===== config.mk =====
export PLATFORM = asap7
export DESIGN_NAME = sdram_frame_wr_ctrl_flat
export DESIGN_NICKNAME = d
export VERILOG_FILES = /design/src/rtl/sdram_frame_wr_ctrl_if.sv /design/src/rtl/sdram_frame_wr_ctrl.sv /design/src/flat_wrapper.sv
export SDC_FILE = /design/constraint.sdc
export NUM_CORES = 1
export LEC_CHECK = 0
export BUFFER_PORTS_ARGS = -buffer_cell BUFx2_ASAP7_75t_R
export CELL_PAD_IN_SITES_DETAIL_PLACEMENT = 2
export CELL_PAD_IN_SITES_GLOBAL_PLACEMENT = 2
export CORE_MARGIN = 1.5
export CORE_UTILIZATION = 38
export CORNER = BC
export DETAILED_ROUTE_END_ITERATION = 10
export GPL_TIMING_DRIVEN = 0
export PLACE_DENSITY = 0.95
export SLEW_MARGIN = 20
export SYNTH_ARGS = -nofsm -noshare
export SYNTH_HDL_FRONTEND = slang
export SYNTH_SLANG_ARGS = --single-unit

===== constraint.sdc =====
# times in ps, capacitances in fF
create_clock -name clk_133M -period 610 [get_ports clk_133M]
set_clock_uncertainty 20 [all_clocks]
set_input_delay 30.5 -clock clk_133M [delete_from_list [all_inputs] [get_ports clk_133M]]
set_output_delay 30.5 -clock clk_133M [all_outputs]
set_load 0.5 [all_outputs]

===== src/rtl/sdram_frame_wr_ctrl_if.sv =====
// Row-write handshake between the write-side frame sequencer and sdram_top,
// bundled with the write-FIFO fill level that paces the requests.
// The master side is the sequencer; the slave side is the FIFO/SDRAM side.
interface sdram_frame_wr_ctrl_if;
  logic [10:0] fifo_used;     // write-FIFO used-word count
  logic        wr_sdram_ack;  // one-cycle pulse: row burst finished
  logic        wr_sdram_req;  // row write request
  logic [23:0] wr_sdram_add;  // {1'b0, bank, row[12:0], 9'b0}

  modport master (
    input  fifo_used,
    input  wr_sdram_ack,
    output wr_sdram_req,
    output wr_sdram_add
  );

  modport slave (
    output fifo_used,
    output wr_sdram_ack,
    input  wr_sdram_req,
    input  wr_sdram_add
  );
endinterface


===== src/rtl/sdram_frame_wr_ctrl.sv =====
// Write-side frame-buffer sequencer (clk_133M domain).
// Waits out the first camera frames after reset, then issues one burst write
// request per SDRAM row whenever the camera FIFO holds a full row, advances
// the row address, restarts on every camera VSYNC and reports frame
// completion, short frames and overdue acknowledges.
// Optional feature macro: PINGPONG_EN -- alternate between two frame banks
// after the first complete frame; when undefined a single bank (0) is
// overwritten in place.
module sdram_frame_wr_ctrl #(
  parameter int BURST_LEN   = 512,   // FIFO words needed for one row burst
  parameter int FRAME_ROWS  = 1440,  // rows per frame
  parameter int SKIP_FRAMES = 3,     // frames dropped after reset
  parameter int ACK_TIMEOUT = 4095   // cycles in request before timeout_err
) (
  input  logic                  clk_133M,
  input  logic                  rst_133,
  input  logic                  frame_tgl,
  sdram_frame_wr_ctrl_if.master bus,
  output logic [12:0]           row_cnt,
  output logic                  frame_done,
  output logic                  wr_bank,
  output logic                  timeout_err,
  output logic                  short_err
);

  localparam int SKIP_W = $clog2(SKIP_FRAMES + 1);
  localparam int TO_W   = $clog2(ACK_TIMEOUT + 1);

  localparam logic [10:0]       BURST_THR = 11'(BURST_LEN);
  localparam logic [12:0]       ROWS_MAX  = 13'(FRAME_ROWS);
  localparam logic [SKIP_W-1:0] SKIP_LAST = SKIP_W'(SKIP_FRAMES - 1);
  localparam logic [TO_W-1:0]   TO_LAST   = TO_W'(ACK_TIMEOUT - 1);
  localparam logic [TO_W-1:0]   TO_MAX    = TO_W'(ACK_TIMEOUT);

  typedef enum logic [1:0] {
    S_SKIP = 2'd0,  // discarding settling frames
    S_IDLE = 2'd1,  // waiting for a full row in the FIFO
    S_REQ  = 2'd2,  // request outstanding, waiting for ack
    S_DONE = 2'd3   // frame complete, waiting for next VSYNC
  } state_e;

  state_e            state_q, state_d;
  logic [SKIP_W-1:0] skip_q, skip_d;
  logic [12:0]       row_q, row_d;
  logic [TO_W-1:0]   to_cnt_q, to_cnt_d;
  logic              req_q, req_d;
  logic              done_q, done_d;
  logic              bank_q, bank_d;
  logic              to_err_q, to_err_d;
  logic              short_q, short_d;
  logic              pend_q, pend_d;

  logic              sync1_q, sync2_q, sync3_q;
  logic              frame_evt;
  logic              restart;
  logic [12:0]       row_inc;

  // Bring the camera-domain VSYNC toggle across and keep one extra stage for edge detection.
  // NOTE: state registers use non-blocking (<=) so every flop samples pre-edge values.
  always_ff @(posedge clk_133M or negedge rst_133) begin
    if (!rst_133) begin
      sync1_q <= 1'b0;
      sync2_q <= 1'b0;
      sync3_q <= 1'b0;
    end else begin
      sync1_q <= frame_tgl;
      sync2_q <= sync1_q;
      sync3_q <= sync2_q;
    end
  end

  // Any change of the synchronized toggle is one new camera frame.
  assign frame_evt = sync2_q ^ sync3_q;
  assign row_inc   = row_q + 13'd1;

  // Sequencer state and all sticky status flags.
  always_ff @(posedge clk_133M or negedge rst_133) begin
    if (!rst_133) begin
      state_q  <= S_SKIP;
      skip_q   <= '0;
      row_q    <= '0;
      to_cnt_q <= '0;
      req_q    <= 1'b0;
      done_q   <= 1'b0;
      bank_q   <= 1'b0;
      to_err_q <= 1'b0;
      short_q  <= 1'b0;
      pend_q   <= 1'b0;
    end else begin
      state_q  <= state_d;
      skip_q   <= skip_d;
      row_q    <= row_d;
      to_cnt_q <= to_cnt_d;
      req_q    <= req_d;
      done_q   <= done_d;
      bank_q   <= bank_d;
      to_err_q <= to_err_d;
      short_q  <= short_d;
      pend_q   <= pend_d;
    end
  end

  // Next-state logic: row requests, frame restarts and the ack watchdog.
  always_comb begin
    // NOTE: every signal gets a default here first so no path can infer a latch.
    state_d  = state_q;
    skip_d   = skip_q;
    row_d    = row_q;
    to_cnt_d = '0;
    req_d    = req_q;
    done_d   = done_q;
    bank_d   = bank_q;
    to_err_d = to_err_q;
    short_d  = short_q;
    pend_d   = pend_q;
    restart  = 1'b0;

    unique case (state_q)
      S_SKIP: begin
        if (frame_evt) begin
          if (skip_q == SKIP_LAST) begin
            state_d = S_IDLE;
            row_d   = '0;
          end else begin
            skip_d = skip_q + 1'b1;
          end
        end
      end

      S_IDLE: begin
        // A new frame beats a ready row; the row is requested next cycle.
        if (frame_evt || pend_q) begin
          restart = 1'b1;
        end else if (bus.fifo_used >= BURST_THR && row_q < ROWS_MAX) begin
          req_d   = 1'b1;
          state_d = S_REQ;
        end
      end

      S_REQ: begin
        // A burst in flight is never abandoned: a new frame is only remembered.
        if (frame_evt) begin
          pend_d = 1'b1;
        end
        if (bus.wr_sdram_ack) begin
          req_d = 1'b0;
          row_d = row_inc;
          if (row_inc == ROWS_MAX) begin
            state_d = S_DONE;
            done_d  = 1'b1;
          end else begin
            state_d = S_IDLE;
          end
        end else begin
          to_cnt_d = (to_cnt_q == TO_MAX) ? to_cnt_q : to_cnt_q + 1'b1;
          if (to_cnt_q == TO_LAST) begin
            to_err_d = 1'b1;
          end
        end
      end

      S_DONE: begin
        if (frame_evt || pend_q) begin
          restart = 1'b1;
        end
      end

      default: begin
        state_d = S_SKIP;
      end
    endcase

    // Start of a new frame: flag a short previous frame and rewind the row.
    if (restart) begin
      if (row_q != ROWS_MAX) begin
        short_d = 1'b1;
      end
      row_d   = '0;
      pend_d  = 1'b0;
      state_d = S_IDLE;
`ifdef PINGPONG_EN
      // Once a full frame exists the reader owns that bank; write the other.
      if (done_q) begin
        bank_d = ~bank_q;
      end
`endif
    end
  end

  assign bus.wr_sdram_req = req_q;
  assign bus.wr_sdram_add = {1'b0, bank_q, row_q, 9'd0};
  assign row_cnt          = row_q;
  assign frame_done       = done_q;
  assign wr_bank          = bank_q;
  assign timeout_err      = to_err_q;
  assign short_err        = short_q;

endmodule


===== src/flat_wrapper.sv =====
// flat-port wrapper written by rule: the top's interface ports become plain ports
module sdram_frame_wr_ctrl_flat 
#(
  parameter int BURST_LEN   = 512,                                         
  parameter int FRAME_ROWS  = 1440,                   
  parameter int SKIP_FRAMES = 3,                                  
  parameter int ACK_TIMEOUT = 4095                                          
)
  (clk_133M, rst_133, frame_tgl, row_cnt, frame_done, wr_bank, timeout_err, short_err, bus_fifo_used, bus_wr_sdram_ack, bus_wr_sdram_req, bus_wr_sdram_add);
  sdram_frame_wr_ctrl_if bus_i ();
  input  logic clk_133M;
  input  logic rst_133;
  input  logic frame_tgl;
  output logic [12:0] row_cnt;
  output logic frame_done;
  output logic wr_bank;
  output logic timeout_err;
  output logic short_err;
  input wire logic [$bits(bus_i.fifo_used)-1:0] bus_fifo_used;
  input wire logic [$bits(bus_i.wr_sdram_ack)-1:0] bus_wr_sdram_ack;
  output wire logic [$bits(bus_i.wr_sdram_req)-1:0] bus_wr_sdram_req;
  output wire logic [$bits(bus_i.wr_sdram_add)-1:0] bus_wr_sdram_add;
  assign bus_i.fifo_used = bus_fifo_used;
  assign bus_i.wr_sdram_ack = bus_wr_sdram_ack;
  assign bus_wr_sdram_req = bus_i.wr_sdram_req;
  assign bus_wr_sdram_add = bus_i.wr_sdram_add;
  sdram_frame_wr_ctrl #(.BURST_LEN(BURST_LEN), .FRAME_ROWS(FRAME_ROWS), .SKIP_FRAMES(SKIP_FRAMES), .ACK_TIMEOUT(ACK_TIMEOUT)) u_core (.clk_133M(clk_133M), .rst_133(rst_133), .frame_tgl(frame_tgl), .bus(bus_i), .row_cnt(row_cnt), .frame_done(frame_done), .wr_bank(wr_bank), .timeout_err(timeout_err), .short_err(short_err));
endmodule

==> load_flow_metrics.sql, run 1 <==
INSERT INTO impl_metrics (metric_group, metric, value, unit) VALUES
('outcome', 'status', 'completed', ''),
('cts', 'insertion_delay', '38', 'ps'),
('power_and_ir_drop', 'clock_power_share', '0.193', ''),
('routing', 'num_vias', '2351', ''),
('synthesis', 'synth_warnings', '1', ''),
('synthesis', 'mappedNetlistArea', '31.23', 'um2'),
('power_and_ir_drop', 'internal-power', '0.1515', 'mW'),
('routing', 'pre_repair_dr_iteration_count', '4', ''),
('sta', 'drv_slew', '0', ''),
('routing', 'detail_route.wirelength', '689', 'um'),
('cts', 'clock_tree_from_tritoncts', 'done', ''),
('cts', 'clk_path_buf_depth', '2', ''),
('cells_and_area', 'finish.net_count', '342', ''),
('placement', 'number_of_buffer_cells_added_on_primary_ports', '35', ''),
('grt', 'track_usage', '0.05808', ''),
('power_and_ir_drop', 'power_switching', '0.1024', 'mW'),
('cells_and_area', 'area.growth.synth_to_final', '24.04', '%'),
('floorplan', 'die_h', '12.07', 'um'),
('cts', 'clk_root_buf', 'BUFx2_ASAP7_75t_R', ''),
('setup_path', 'crit_path_end_kind', 'register', ''),
('floorplan', 'core', '80.35', 'um2'),
('cells_and_area', 'drive_gt1_frac', '0.3303', ''),
('synthesis', 'netlist_instances', '233', ''),
('grt', 'largest_net_degree_at_the_start_of_global_routing', '38', ''),
('placement', 'gp_congestion', '0.5492', ''),
('routing', 'first_iter_violations', '63', ''),
('floorplan', 'floorplan.initialDensity', '0.3887', ''),
('setup_path', 'cp.required', '615', 'ps'),
('cts', 'cts_made_buffers', '5', ''),
('grt', 'global_route_wire_length_before_repair', '1125', 'um'),
('sta', 'hold_viol_final', '0', ''),
('power_and_ir_drop', 'power_frac_comb', '0.458', ''),
('routing', 'drcViolationCount', '0', ''),
('sta', 'setup_viol', '0', ''),
('synthesis', 'syn_avg_cell_area', '0.1340', 'um2'),
('grt', 'grt_pass1_vias', '2314', ''),
('setup_path', 'critical_path_class', 'reg -> reg', ''),
('sta', 'fin_tns_setup', '0', 'ps'),
('synthesis', 'synth_seq_cells', '37', ''),
('placement', 'hpwl', '546.1', 'um'),
('setup_path', 'cpMaxStageDelayCell', 'DFFASRHQNx1_ASAP7_75t_R', ''),
('sta', 'rsz_0062_raised_after_global_routing', 'no', ''),
('cts', 'clkSlewWorstSetupHoldPaths', '24', 'ps'),
('setup_path', 'cp-start-kind', 'register', ''),
('power_and_ir_drop', 'power.share.sequential', '0.349', ''),
('sta', 'final_period_minus_worst_setup_slack', '232.6', 'ps'),
('synthesis', 'async_flop_share', '1.000', ''),
('flow_run', 'max_cap_viol_count', '0', ''),
('grt', 'overflow', '0', ''),
('setup_path', 'critPathMaxStageDelay', '60', 'ps'),
('floorplan', 'dieWidth', '12.07', 'um'),
('setup_path', 'cp_data_arrival_time', '238', 'ps'),
('setup_path', 'cp_cell_sequence', 'OR4x1 -> OR3x1 -> XNOR2x2 -> AND4x1 -> AO21x1', ''),
('synthesis', 'synthDistinctLibCells', '29', ''),
('routing', 'detail-route-antenna-nets', '0', ''),
('power_and_ir_drop', 'power.density_cell_area', '6556', 'nW/um2'),
('cells_and_area', 'area_of_all_placed_cells_without_fillers', '38.74', 'um2'),
('sta', 'slew-limit-headroom', '0.6127', ''),
('power_and_ir_drop', 'power.ir.vdd_worst', '1.546', 'mV'),
('cts', 'post-cts-setup-buffers', '0', ''),
('setup_path', 'critPathMaxFanout', '7', ''),
('sta', 'tightest_slew', '123.9', 'ps'),
('floorplan', 'std_cell_rows', '33', ''),
('power_and_ir_drop', 'power.leakage', '19.25', 'nW'),
('synthesis', 'synth_top_flop_cell', 'DFFASRHQNx1_ASAP7_75t_R', ''),
('sta', 'fmax', '4.298', 'GHz'),
('sta', 'final_min_period_over_clock_period', '0.3814', ''),
('cts', 'cts-htree-levels', '2', ''),
('power_and_ir_drop', 'fraction_of_power_spent_switching_nets', '0.4032', ''),
('placement', 'dpl_cell_area', '37.76', 'um2'),
('worst_hold_path', 'hp-class', 'in -> async', ''),
('setup_path', 'path_delay_family', 'simple AND/OR/NAND/NOR gates', ''),
('cells_and_area', 'fill_cells', '569', ''),
('floorplan', 'ios', '57', ''),
('routing', 'post_drt_wl_per_cell', '1.753', 'um'),
('setup_path', 'worstPathBufferInverterCount', '0', ''),
('floorplan', 'dieArea', '145.6', 'um2'),
('cells_and_area', 'antennaDiodeCount', '0', ''),
('cts', 'cts.sinks', '37', ''),
('synthesis', 'yosysSeqAreaShare', '0.4491', ''),
('routing', 'viasPerCell', '5.982', '');
flip-flops by register name, indices dropped and copies added, names as in the netlist:
| register | cells |
|---|---|
| u_core.bus.wr_sdram_req | 1 |
| u_core.row_cnt | 13 |
| u_core.sync1_q | 1 |
| u_core.skip_q | 2 |
| u_core.short_err | 1 |
| u_core.state_q | 2 |
| u_core.sync2_q | 1 |
| u_core.frame_done | 1 |
| u_core.to_cnt_q | 12 |
| u_core.timeout_err | 1 |
| u_core.sync3_q | 1 |
| u_core.pend_q | 1 |
cell type report:
class                   count  area [um2]  area share
flip-flops and latches     37       14.03      0.3621
multi-input cells         131       13.43      0.3466
repair buffers             40       2.916     0.07527
plain buffers              30       2.231     0.05758
tie cells                  49       2.143     0.05533
well taps                  66       1.925     0.04968
inverters                  33       1.458     0.03764
clock buffers               7      0.6124     0.01581
placed cells by master (no fill, tap or decap), drive strengths merged:
master	n
AO31	1
INV	33
AOI21	5
OR5	2
NAND2	4
OA211	4
NOR2	8
OR4	5
OAI21	11
AO21	21
AND4	7
AND2	8
TIELO	12
XOR2	2
OR2	5
DFFASRHQN	37
AO22	2
BUF	77
AO32	2
NAND3	1
OA21	4
XNOR2	6
OR3	18
AND3	14
OAI22	1
TIEHI	37
cell families (layout without fill, tap and decap cells):
family / Yosys count / count (layout) / synth area share
AOI/OAI and AO/OA: 51 / 51 / 0.1746
buffers and inverters: 63 / 110 / 0.1181
other: 2 / 49 / 0.002801
xor gates and xnor gates: 8 / 8 / 0.04108
and+or+nand+nor: 72 / 72 / 0.2143
DFF: 37 / 37 / 0.4491
cell usage after synthesis (all sizes together), types with 2 or more instances:
cell type	n	share of area
AND2	8	0.022
AND3	14	0.039
AND4	7	0.023
AO21	21	0.059
AO22	2	0.0084
AO32	2	0.0075
AOI21	5	0.019
BUF	30	0.071
DFFASRHQN	37	0.45
INV	33	0.047
NAND2	4	0.011
NOR2	8	0.022
OA21	4	0.013
OA211	4	0.015
OAI21	11	0.041
OR2	5	0.017
OR3	18	0.050
OR4	5	0.016
OR5	2	0.0075
XNOR2	6	0.031
XOR2	2	0.010
final timing paths:
path	start	to	slack [ps]	cells past startpoint
worst max register to register	u_core.row_cnt[1]$_DFFE_PN0P_	u_core.frame_done$_DFFE_PN0P_	377	5
worst min-delay path	rst_133	u_core.row_cnt[7]$_DFFE_PN0P_	0.6	2
min in group clk_133M	bus_wr_sdram_ack	u_core.frame_done$_DFFE_PN0P_	5	3
worst max-delay path	u_core.row_cnt[1]$_DFFE_PN0P_	u_core.frame_done$_DFFE_PN0P_	377	5
worst min register to register	u_core.sync1_q$_DFF_PN0_	u_core.sync2_q$_DFF_PN0_	12	1
max in group asynchronous	rst_133	u_core.to_cnt_q[11]$_DFFE_PN0P_	540	2
worst reg2reg max path: cells and delay by family (launching register included):
| kind | cells | stage delay (ps) |
|---|---|---|
| AND/OR/NAND/NOR | 3 | 103 |
| AO/OA/AOI/OAI | 1 | 16 |
| flip-flops | 1 | 60 |
| XOR/XNOR | 1 | 22 |
what timing repair did:
item / 4_1_cts / 5_1_grt
hold endpoints to repair: 41 / 0
resized for setup: 0 / 0
hold buffers: 5 / 0
metal layers:
layer / wire length, um / vias up / part of all wire / global-route usage
M1: - / 897 / - / -
M2: 265 / 1316 / 0.38 / 0.1225
M3: 355 / 111 / 0.52 / 0.1255
M4: 47 / 27 / 0.068 / 0.01703
M5: 20 / 0 / 0.029 / 0.01559
M6: 0 / 0 / 0 / 0
M7: 0 / - / 0 / 0
stage by stage:
step / utilization / total power, mW / hold WS (ps) / std cells / setup slack, ps
3_5_place_dp: 0.4700 / 0.2070 / 11.67 / 381 / 381.4
6_report: 0.4821 / 0.2540 / 0.6239 / 393 / 377.4
2_1_floorplan: - / 0.1815 / -6.404 / 280 / 390.8
4_1_cts: 0.4821 / 0.2560 / 3.831 / 393 / 378.0
3_3_place_gp: 0.4700 / 0.2038 / 11.53 / 381 / 383.9
5_1_grt: 0.4821 / 0.2637 / 3.272 / 393 / 372.5
power by group through the flow:
stage	logic (mW)	clock network, mW	registers (mW)
6_report	0.116	0.0490	0.0886
3_3_place_gp	0.114	0	0.0902
5_1_grt	0.123	0.0517	0.0892
3_5_place_dp	0.116	0	0.0907
2_1_floorplan	0.0927	0	0.0889
4_1_cts	0.117	0.0499	0.0886
No activity file was read; power rests on OpenSTA's default activity.
==> run 2, diff against run 1 <==
--- a/config.mk
+++ b/config.mk
@@ -5,15 +5,16 @@
 export SDC_FILE = /design/constraint.sdc
 export NUM_CORES = 1
 export LEC_CHECK = 0
+export ABC_AREA = 1
 export BUFFER_PORTS_ARGS = -buffer_cell BUFx2_ASAP7_75t_R
 export CELL_PAD_IN_SITES_DETAIL_PLACEMENT = 2
 export CELL_PAD_IN_SITES_GLOBAL_PLACEMENT = 2
 export CORE_MARGIN = 1.5
-export CORE_UTILIZATION = 38
+export CORE_UTILIZATION = 35
 export CORNER = BC
 export DETAILED_ROUTE_END_ITERATION = 10
 export GPL_TIMING_DRIVEN = 0
-export PLACE_DENSITY = 0.95
+export PLACE_DENSITY = 0.92
 export SLEW_MARGIN = 20
 export SYNTH_ARGS = -nofsm -noshare
 export SYNTH_HDL_FRONTEND = slang
==> constraint.sdc (replaced) <==
# times in ps, capacitances in fF
create_clock -name clk_133M -period 215 [get_ports clk_133M]
set_clock_uncertainty 20 [all_clocks]
set_input_delay 10.75 -clock clk_133M [delete_from_list [all_inputs] [get_ports clk_133M]]
set_output_delay 10.75 -clock clk_133M [all_outputs]
set_load 0.5 [all_outputs]
==> load_flow_metrics.sql, run 2 <==
INSERT INTO impl_metrics (metric_group, metric, value, unit) VALUES
('cts', 'clock_tree_from_tritoncts', 'done', ''),
('synthesis', 'synthDominantAreaCellType', 'DFFASRHQNx1_ASAP7_75t_R', ''),
('setup_path', 'critical_path_class', 'reg -> reg', ''),
('cells_and_area', 'area.growth.synth_to_final', '30.39', '%'),
('synthesis', 'synth_top_flop_cell', 'DFFASRHQNx1_ASAP7_75t_R', ''),
('synthesis', 'ys_top_cells_by_count', 'INVx1_ASAP7_75t_R, DFFASRHQNx1_ASAP7_75t_R, BUFx2_ASAP7_75t_R', ''),
('cts', 'cts_made_buffers', '5', ''),
('cts', 'clkSlewWorstSetupHoldPaths', '26', 'ps'),
('synthesis', 'synth.most_common_cell', 'INVx1_ASAP7_75t_R', ''),
('floorplan', 'floorplan.initialDensity', '0.3635', ''),
('routing', 'first_iter_violations', '19', ''),
('power_and_ir_drop', 'power.ir.vdd_worst', '5.347', 'mV'),
('sta', 'rsz_0062_raised_after_global_routing', 'yes', ''),
('cts', 'clk_path_buf_depth', '2', ''),
('power_and_ir_drop', 'internal-power', '0.4966', 'mW'),
('routing', 'wirelength_m2', '279', 'um'),
('routing', 'detailroute.wirelength.m3', '440', 'um'),
('synthesis', 'yosysSeqAreaShare', '0.4177', ''),
('cells_and_area', 'area_of_all_placed_cells_without_fillers', '43.78', 'um2'),
('cells_and_area', 'multiInputGateArea', '15.10', 'um2'),
('power_and_ir_drop', 'fraction_of_power_spent_switching_nets', '0.3911', ''),
('synthesis', 'yosys.area_share.simple', '0.2306', ''),
('grt', 'grt_pass1_vias', '2616', ''),
('synthesis', 'yosys.area.top_type_share', '0.4177', ''),
('sta', 'fin_tns_setup', '0', 'ps'),
('sta', 'final_min_period_over_clock_period', '0.9978', ''),
('grt', 'largest_net_degree_at_the_start_of_global_routing', '38', ''),
('cts', 'clk_root_buf', 'BUFx2_ASAP7_75t_R', ''),
('synthesis', 'synth_seq_cells', '37', ''),
('routing', 'num_vias', '2518', ''),
('power_and_ir_drop', 'power.density_cell_area', '18630', 'nW/um2'),
('floorplan', 'std_cell_rows', '35', ''),
('cts', 'cts-htree-levels', '2', ''),
('synthesis', 'post_synth_xor_area_fraction', '0.05297', ''),
('placement', 'hpwl', '581.6', 'um'),
('synthesis', 'synth-adder-area-share', '0', ''),
('sta', 'tightest_slew', '132.7', 'ps'),
('synthesis', 'synth_comb_area_leader', 'simple AND/OR/NAND/NOR gates', ''),
('setup_path', 'cp_data_arrival_time', '221', 'ps'),
('cells_and_area', 'layout_commonest_cell', 'BUFx2_ASAP7_75t_R', ''),
('sta', 'hold-worst-slack', '2.252', 'ps'),
('outcome', 'status', 'completed', ''),
('setup_path', 'critPathMaxFanout', '4', ''),
('floorplan', 'dieArea', '163.7', 'um2'),
('cells_and_area', 'most-common-layout-cells', 'BUFx2_ASAP7_75t_R, INVx1_ASAP7_75t_R, DFFASRHQNx1_ASAP7_75t_R, TIEHIx1_ASAP7_75t_R, AO21x1_ASAP7_75t_R', ''),
('cells_and_area', 'largest_register_ffs', '13', ''),
('cts', 'insertion_delay', '39', 'ps'),
('placement', 'gp_congestion', '0.5132', ''),
('power_and_ir_drop', 'clock_power_share', '0.233', ''),
('power_and_ir_drop', 'power.share.sequential', '0.279', ''),
('grt', 'track_usage', '0.05838', ''),
('sta', 'setup_viol', '0', ''),
('synthesis', 'post_synth_main_area_contributors', 'DFFASRHQNx1_ASAP7_75t_R, AO21x1_ASAP7_75t_R, BUFx2_ASAP7_75t_R', ''),
('floorplan', 'ios', '57', ''),
('sta', 'fmax', '4.662', 'GHz'),
('synthesis', 'synth_warnings', '1', ''),
('routing', 'm4RoutedLength', '51', 'um'),
('cts', 'cts.sinks', '37', ''),
('routing', 'top_layer_used', 'M5', ''),
('synthesis', 'syn_avg_cell_area', '0.1312', 'um2'),
('sta', 'hold_viol_final', '0', ''),
('routing', 'viasPerCell', '5.646', ''),
('routing', 'detail_route.wirelength', '797', 'um'),
('placement', 'dpl_cell_area', '40.23', 'um2'),
('setup_path', 'cp-start-kind', 'register', ''),
('routing', 'post_drt_wl_per_cell', '1.787', 'um'),
('grt', 'global_route_wire_length_before_repair', '1246', 'um'),
('cells_and_area', 'drive_gt1_frac', '0.3910', ''),
('floorplan', 'core', '92.36', 'um2'),
('cells_and_area', 'finish.net_count', '390', ''),
('sta', 'drv_slew', '0', ''),
('floorplan', 'dieWidth', '12.79', 'um'),
('setup_path', 'crit_path_end_kind', 'register', ''),
('sta', 'final_period_minus_worst_setup_slack', '214.5', 'ps'),
('routing', 'drcViolationCount', '0', ''),
('placement', 'number_of_buffer_cells_added_on_primary_ports', '35', ''),
('floorplan', 'die_h', '12.79', 'um'),
('synthesis', 'synth_compound_area_frac', '0.1646', ''),
('routing', 'pre_repair_dr_iteration_count', '2', ''),
('cells_and_area', 'fill_cells', '650', ''),
('cells_and_area', 'antennaDiodeCount', '0', ''),
('worst_hold_path', 'hp-class', 'in -> async', ''),
('power_and_ir_drop', 'power_switching', '0.3189', 'mW'),
('synthesis', 'synthDistinctLibCells', '31', ''),
('cells_and_area', 'final-seq-area', '14.03', 'um2'),
('sta', 'slew-limit-headroom', '0.5854', ''),
('synthesis', 'netlist_instances', '256', ''),
('flow_run', 'max_cap_viol_count', '0', ''),
('routing', 'detail-route-antenna-nets', '0', ''),
('setup_path', 'cp.required', '221', 'ps'),
('synthesis', 'async_flop_share', '1.000', ''),
('synthesis', 'mappedNetlistArea', '33.58', 'um2'),
('grt', 'overflow', '0', ''),
('power_and_ir_drop', 'power.leakage', '23.74', 'nW'),
('power_and_ir_drop', 'power_frac_comb', '0.488', '');
==> run 2: cell count changes after synthesis, moves of 4 or more <==
| cell | delta |
|---|---|
| NOR2x1_ASAP7_75t_R | +9 |
| NAND2x1_ASAP7_75t_R | +7 |
| NAND3x1_ASAP7_75t_R | +6 |
| XNOR2x2_ASAP7_75t_R | -5 |
| AND4x1_ASAP7_75t_R | -4 |
| OR3x1_ASAP7_75t_R | -18 |
| INVx1_ASAP7_75t_R | +11 |
| XOR2x2_ASAP7_75t_R | +7 |
==> run 2: timing repair <==
item / 4_1_cts / 5_1_grt
cloned: 0 / 1
pin swaps: 2 / 7
endpoints found under the hold margin: 44 / 0
setup endpoints to repair: 13 / 12
hold buffers: 14 / 0
setup buffers: 5 / 10
resized for setup: 1 / 7
==> run 2: cell families after synthesis <==
kind of cell,count (synthesis)
flops,37
buf+inv,77
compound gates,54
xor+xnor,11
other cells,2
simple gates,75
==> run 2: metrics by stage <==
stage / power, mW / utilization / setup slack, ps / instances
3_5_place_dp: 0.5458 / 0.4355 / -3.585 / 408
4_1_cts: 0.7569 / 0.4612 / 0.7515 / 435
6_report: 0.8155 / 0.4740 / 0.4831 / 446
2_1_floorplan: 0.4926 / - / 10.11 / 303
5_1_grt: 0.8463 / 0.4740 / -6.271 / 446
3_3_place_gp: 0.5416 / 0.4355 / -2.213 / 408
==> run 2: worst max-delay path, cell delays in order (launching register included) <==
cell and delay [ps]:
DFFASRHQNx1_ASAP7_75t_R 53, NOR2x1_ASAP7_75t_R 20, NAND2x1_ASAP7_75t_R 22, NOR3x1_ASAP7_75t_R 23
BUFx3_ASAP7_75t_R 19, NAND3x1_ASAP7_75t_R 12, AND3x1_ASAP7_75t_R 20, AO21x1_ASAP7_75t_R 12
==> run 2: power by group through the flow <==
stage / sequential [mW] / combinational [mW] / clock [mW]
4_1_cts: 0.226 / 0.338 / 0.192
2_1_floorplan: 0.234 / 0.259 / 0
3_3_place_gp: 0.237 / 0.305 / 0
6_report: 0.227 / 0.398 / 0.190
5_1_grt: 0.229 / 0.416 / 0.200
3_5_place_dp: 0.237 / 0.308 / 0
==> run 2: path summary, 6_finish.rpt <==
check                                              start                              end  slack (ps)  cells after the start
setup / recovery           u_core.row_cnt[3]$_DFFE_PN0P_   u_core.row_cnt[12]$_DFFE_PN0P_         0.5                      7
hold / removal                                   rst_133  u_core.to_cnt_q[10]$_DFFE_PN0P_           2                      4
setup reg to reg           u_core.row_cnt[3]$_DFFE_PN0P_   u_core.row_cnt[12]$_DFFE_PN0P_         0.5                      7
hold reg to reg                 u_core.sync1_q$_DFF_PN0_         u_core.sync2_q$_DFF_PN0_          12                      1
max in group asynchronous                        rst_133    u_core.row_cnt[5]$_DFFE_PN0P_         141                      4
min in group clk_133M                          frame_tgl         u_core.sync1_q$_DFF_PN0_           7                      6
==> run 2: cell type report <==
| cell class | instances | share of cell area |
|---|---|---|
| Sequential cell | 37 | 0.3203 |
| Clock buffer | 8 | 0.02065 |
| Timing Repair Buffer | 65 | 0.1162 |
| Inverter | 47 | 0.04962 |
| Tie cell | 49 | 0.04895 |
| Buffer | 30 | 0.05261 |
| Multi-Input combinational cell | 140 | 0.3450 |
| Tap cell | 70 | 0.04662 |
==> run 2: routing by layer <==
layer / up-vias / global-route usage
M1: 976 / -
M2: 1406 / 0.1083
M3: 104 / 0.1383
M4: 32 / 0.02007
M5: 0 / 0.01343
M6: 0 / 0
M7: - / 0
==> run 3, diff against run 2 <==
--- a/config.mk
+++ b/config.mk
@@ -7,14 +7,12 @@
 export LEC_CHECK = 0
 export ABC_AREA = 1
 export BUFFER_PORTS_ARGS = -buffer_cell BUFx2_ASAP7_75t_R
-export CELL_PAD_IN_SITES_DETAIL_PLACEMENT = 2
-export CELL_PAD_IN_SITES_GLOBAL_PLACEMENT = 2
 export CORE_MARGIN = 1.5
-export CORE_UTILIZATION = 35
+export CORE_UTILIZATION = 34
 export CORNER = BC
 export DETAILED_ROUTE_END_ITERATION = 10
 export GPL_TIMING_DRIVEN = 0
-export PLACE_DENSITY = 0.92
+export PLACE_DENSITY = 0.67
 export SLEW_MARGIN = 20
 export SYNTH_ARGS = -nofsm -noshare
 export SYNTH_HDL_FRONTEND = slang
==> load_flow_metrics.sql, run 3 (synthesis results as in run 2) <==
INSERT INTO impl_metrics (metric_group, metric, value, unit) VALUES
('cts', 'insertion_delay', '39', 'ps'),
('cells_and_area', 'layout_commonest_cell', 'BUFx2_ASAP7_75t_R', ''),
('sta', 'fmax', '4.708', 'GHz'),
('power_and_ir_drop', 'clock_power_share', '0.252', ''),
('routing', 'num_vias', '2384', ''),
('cells_and_area', 'finish.net_count', '384', ''),
('cts', 'clk_path_buf_depth', '2', ''),
('sta', 'slew-limit-headroom', '0.6149', ''),
('sta', 'rsz_0062_raised_after_global_routing', 'yes', ''),
('outcome', 'status', 'completed', ''),
('grt', 'grt_pass1_vias', '2335', ''),
('sta', 'tightest_slew', '123.2', 'ps'),
('cells_and_area', 'final_core_utilization', '0.4493', ''),
('cts', 'cts-htree-levels', '2', ''),
('cells_and_area', 'drive_gt1_frac', '0.3784', ''),
('cts', 'cts.sinks', '37', ''),
('cts', 'cts_made_buffers', '5', ''),
('sta', 'drv_slew', '0', ''),
('cells_and_area', 'fill_cells', '539', ''),
('sta', 'final_period_minus_worst_setup_slack', '212.4', 'ps'),
('placement', 'number_of_buffer_cells_added_on_primary_ports', '35', ''),
('setup_path', 'cp-start-kind', 'register', ''),
('flow_run', 'max_cap_viol_count', '0', ''),
('setup_path', 'cp.required', '220', 'ps'),
('setup_path', 'cp_data_arrival_time', '218', 'ps'),
('cells_and_area', 'area.growth.synth_to_final', '28.53', '%'),
('floorplan', 'ios', '57', ''),
('routing', 'viasPerCell', '5.394', ''),
('power_and_ir_drop', 'power.ir.vdd_worst', '5.650', 'mV'),
('routing', 'first_iter_violations', '39', ''),
('placement', 'dpl_cell_area', '40.28', 'um2'),
('grt', 'overflow', '0', ''),
('floorplan', 'std_cell_rows', '36', ''),
('sta', 'fin_tns_setup', '0', 'ps'),
('cells_and_area', 'largest_register_ffs', '13', ''),
('power_and_ir_drop', 'power_frac_comb', '0.450', ''),
('cells_and_area', 'area_of_all_placed_cells_without_fillers', '43.16', 'um2'),
('floorplan', 'floorplan.initialDensity', '0.3496', ''),
('cells_and_area', 'most-common-layout-cells', 'BUFx2_ASAP7_75t_R, INVx1_ASAP7_75t_R, DFFASRHQNx1_ASAP7_75t_R, TIEHIx1_ASAP7_75t_R, AO21x1_ASAP7_75t_R', ''),
('power_and_ir_drop', 'power.density_cell_area', '17530', 'nW/um2'),
('grt', 'largest_net_degree_at_the_start_of_global_routing', '38', ''),
('sta', 'hold_viol_final', '0', ''),
('power_and_ir_drop', 'internal-power', '0.4638', 'mW'),
('worst_hold_path', 'hp-class', 'in -> async', ''),
('routing', 'detail-route-antenna-nets', '0', ''),
('floorplan', 'die_h', '12.94', 'um'),
('grt', 'global_route_wire_length_before_repair', '1074', 'um'),
('floorplan', 'dieWidth', '12.94', 'um'),
('power_and_ir_drop', 'power.share.sequential', '0.298', ''),
('sta', 'setup_viol', '0', ''),
('power_and_ir_drop', 'power.leakage', '23.15', 'nW'),
('cts', 'clock_tree_from_tritoncts', 'done', ''),
('floorplan', 'core', '96.05', 'um2'),
('routing', 'detail_route.wirelength', '642', 'um'),
('grt', 'track_usage', '0.04872', ''),
('power_and_ir_drop', 'power_switching', '0.2925', 'mW'),
('cells_and_area', 'final-seq-area', '14.03', 'um2'),
('cts', 'clk_root_buf', 'BUFx2_ASAP7_75t_R', ''),
('setup_path', 'crit_path_end_kind', 'register', ''),
('floorplan', 'dieArea', '167.4', 'um2'),
('setup_path', 'reg2reg_slack', '3', 'ps'),
('cells_and_area', 'multiInputGateArea', '15.05', 'um2'),
('routing', 'pre_repair_dr_iteration_count', '2', ''),
('power_and_ir_drop', 'post-layout-total-power', '0.7564', 'mW'),
('cts', 'clkSlewWorstSetupHoldPaths', '25', 'ps'),
('power_and_ir_drop', 'fraction_of_power_spent_switching_nets', '0.3867', ''),
('placement', 'hpwl', '487.4', 'um'),
('sta', 'final_min_period_over_clock_period', '0.9879', ''),
('setup_path', 'critical_path_class', 'reg -> reg', ''),
('placement', 'gp_congestion', '0.5135', ''),
('cells_and_area', 'antennaDiodeCount', '0', ''),
('routing', 'drcViolationCount', '0', ''),
('setup_path', 'critPathMaxFanout', '7', ''),
('routing', 'post_drt_wl_per_cell', '1.452', 'um');
run 3: metal layers:
metal,track usage,vias to the layer above,wire (um)
M2,0.09978,1291,245
M6,0,0,0
M3,0.1017,103,321
M4,0.02644,25,59
M5,0.009552,0,15
M7,0,-,0
M1,-,965,-
run 3: path summary, 6_finish.rpt:
path / end / startpoint / cells past startpoint
worst max-delay path: u_core.state_q[1]$_DFFE_PN0P_ / u_core.row_cnt[6]$_DFFE_PN0P_ / 7
worst min-delay path: u_core.to_cnt_q[10]$_DFFE_PN0P_ / rst_133 / 4
worst max register to register: u_core.state_q[1]$_DFFE_PN0P_ / u_core.row_cnt[6]$_DFFE_PN0P_ / 7
worst min register to register: u_core.sync2_q$_DFF_PN0_ / u_core.sync1_q$_DFF_PN0_ / 1
max in group asynchronous: u_core.pend_q$_DFFE_PN0P_ / rst_133 / 4
min in group clk_133M: u_core.state_q[0]$_DFFE_PN0P_ / bus_fifo_used[9] / 5
run 3: critical path, cell delays in order (launching register included):
cell and delay (ps):
DFFASRHQNx1_ASAP7_75t_R 54, INVx2_ASAP7_75t_R 17, NAND2x1_ASAP7_75t_R 21, NOR3x1_ASAP7_75t_R 25, AO21x1_ASAP7_75t_R 25, AOI21x1_ASAP7_75t_R 15
AOI21x1_ASAP7_75t_R 11, OAI21x1_ASAP7_75t_R 9
run 3: repair_timing:
item / in CTS / in global routing
setup endpoints to repair: 13 / 5
hold buffers: 14 / 0
setup buffers: 4 / 6
pin swaps: 1 / 5
endpoints found under the hold margin: 44 / 0
gates resized for setup: 0 / 2
run 3: final cells by class:
class | instances | area share
well taps | 72 | 0.04865
clock buffers | 8 | 0.02196
tie cells | 49 | 0.04966
plain buffers | 30 | 0.05338
repair buffers | 59 | 0.1030
flip-flops and latches | 37 | 0.3250
inverters | 47 | 0.04966
multi-input cells | 140 | 0.3486
run 3: metrics by stage:
stage	hold slack (ps)	setup WS [ps]	std cells
floorplan	-26.15	10.11	303
global placement	-8.186	-4.416	410
detailed placement	-8.119	-4.722	410
CTS	5.694	2.353	436
global route	1.906	-2.619	442
finish	1.544	2.612	442
run 3: power by group through the flow:
stage / combinational, mW / clock [mW] / sequential (mW)
6_report: 0.340 / 0.191 / 0.225
5_1_grt: 0.360 / 0.201 / 0.227
4_1_cts: 0.330 / 0.194 / 0.226
3_5_place_dp: 0.305 / 0 / 0.237
3_3_place_gp: 0.302 / 0 / 0.237
2_1_floorplan: 0.259 / 0 / 0.234
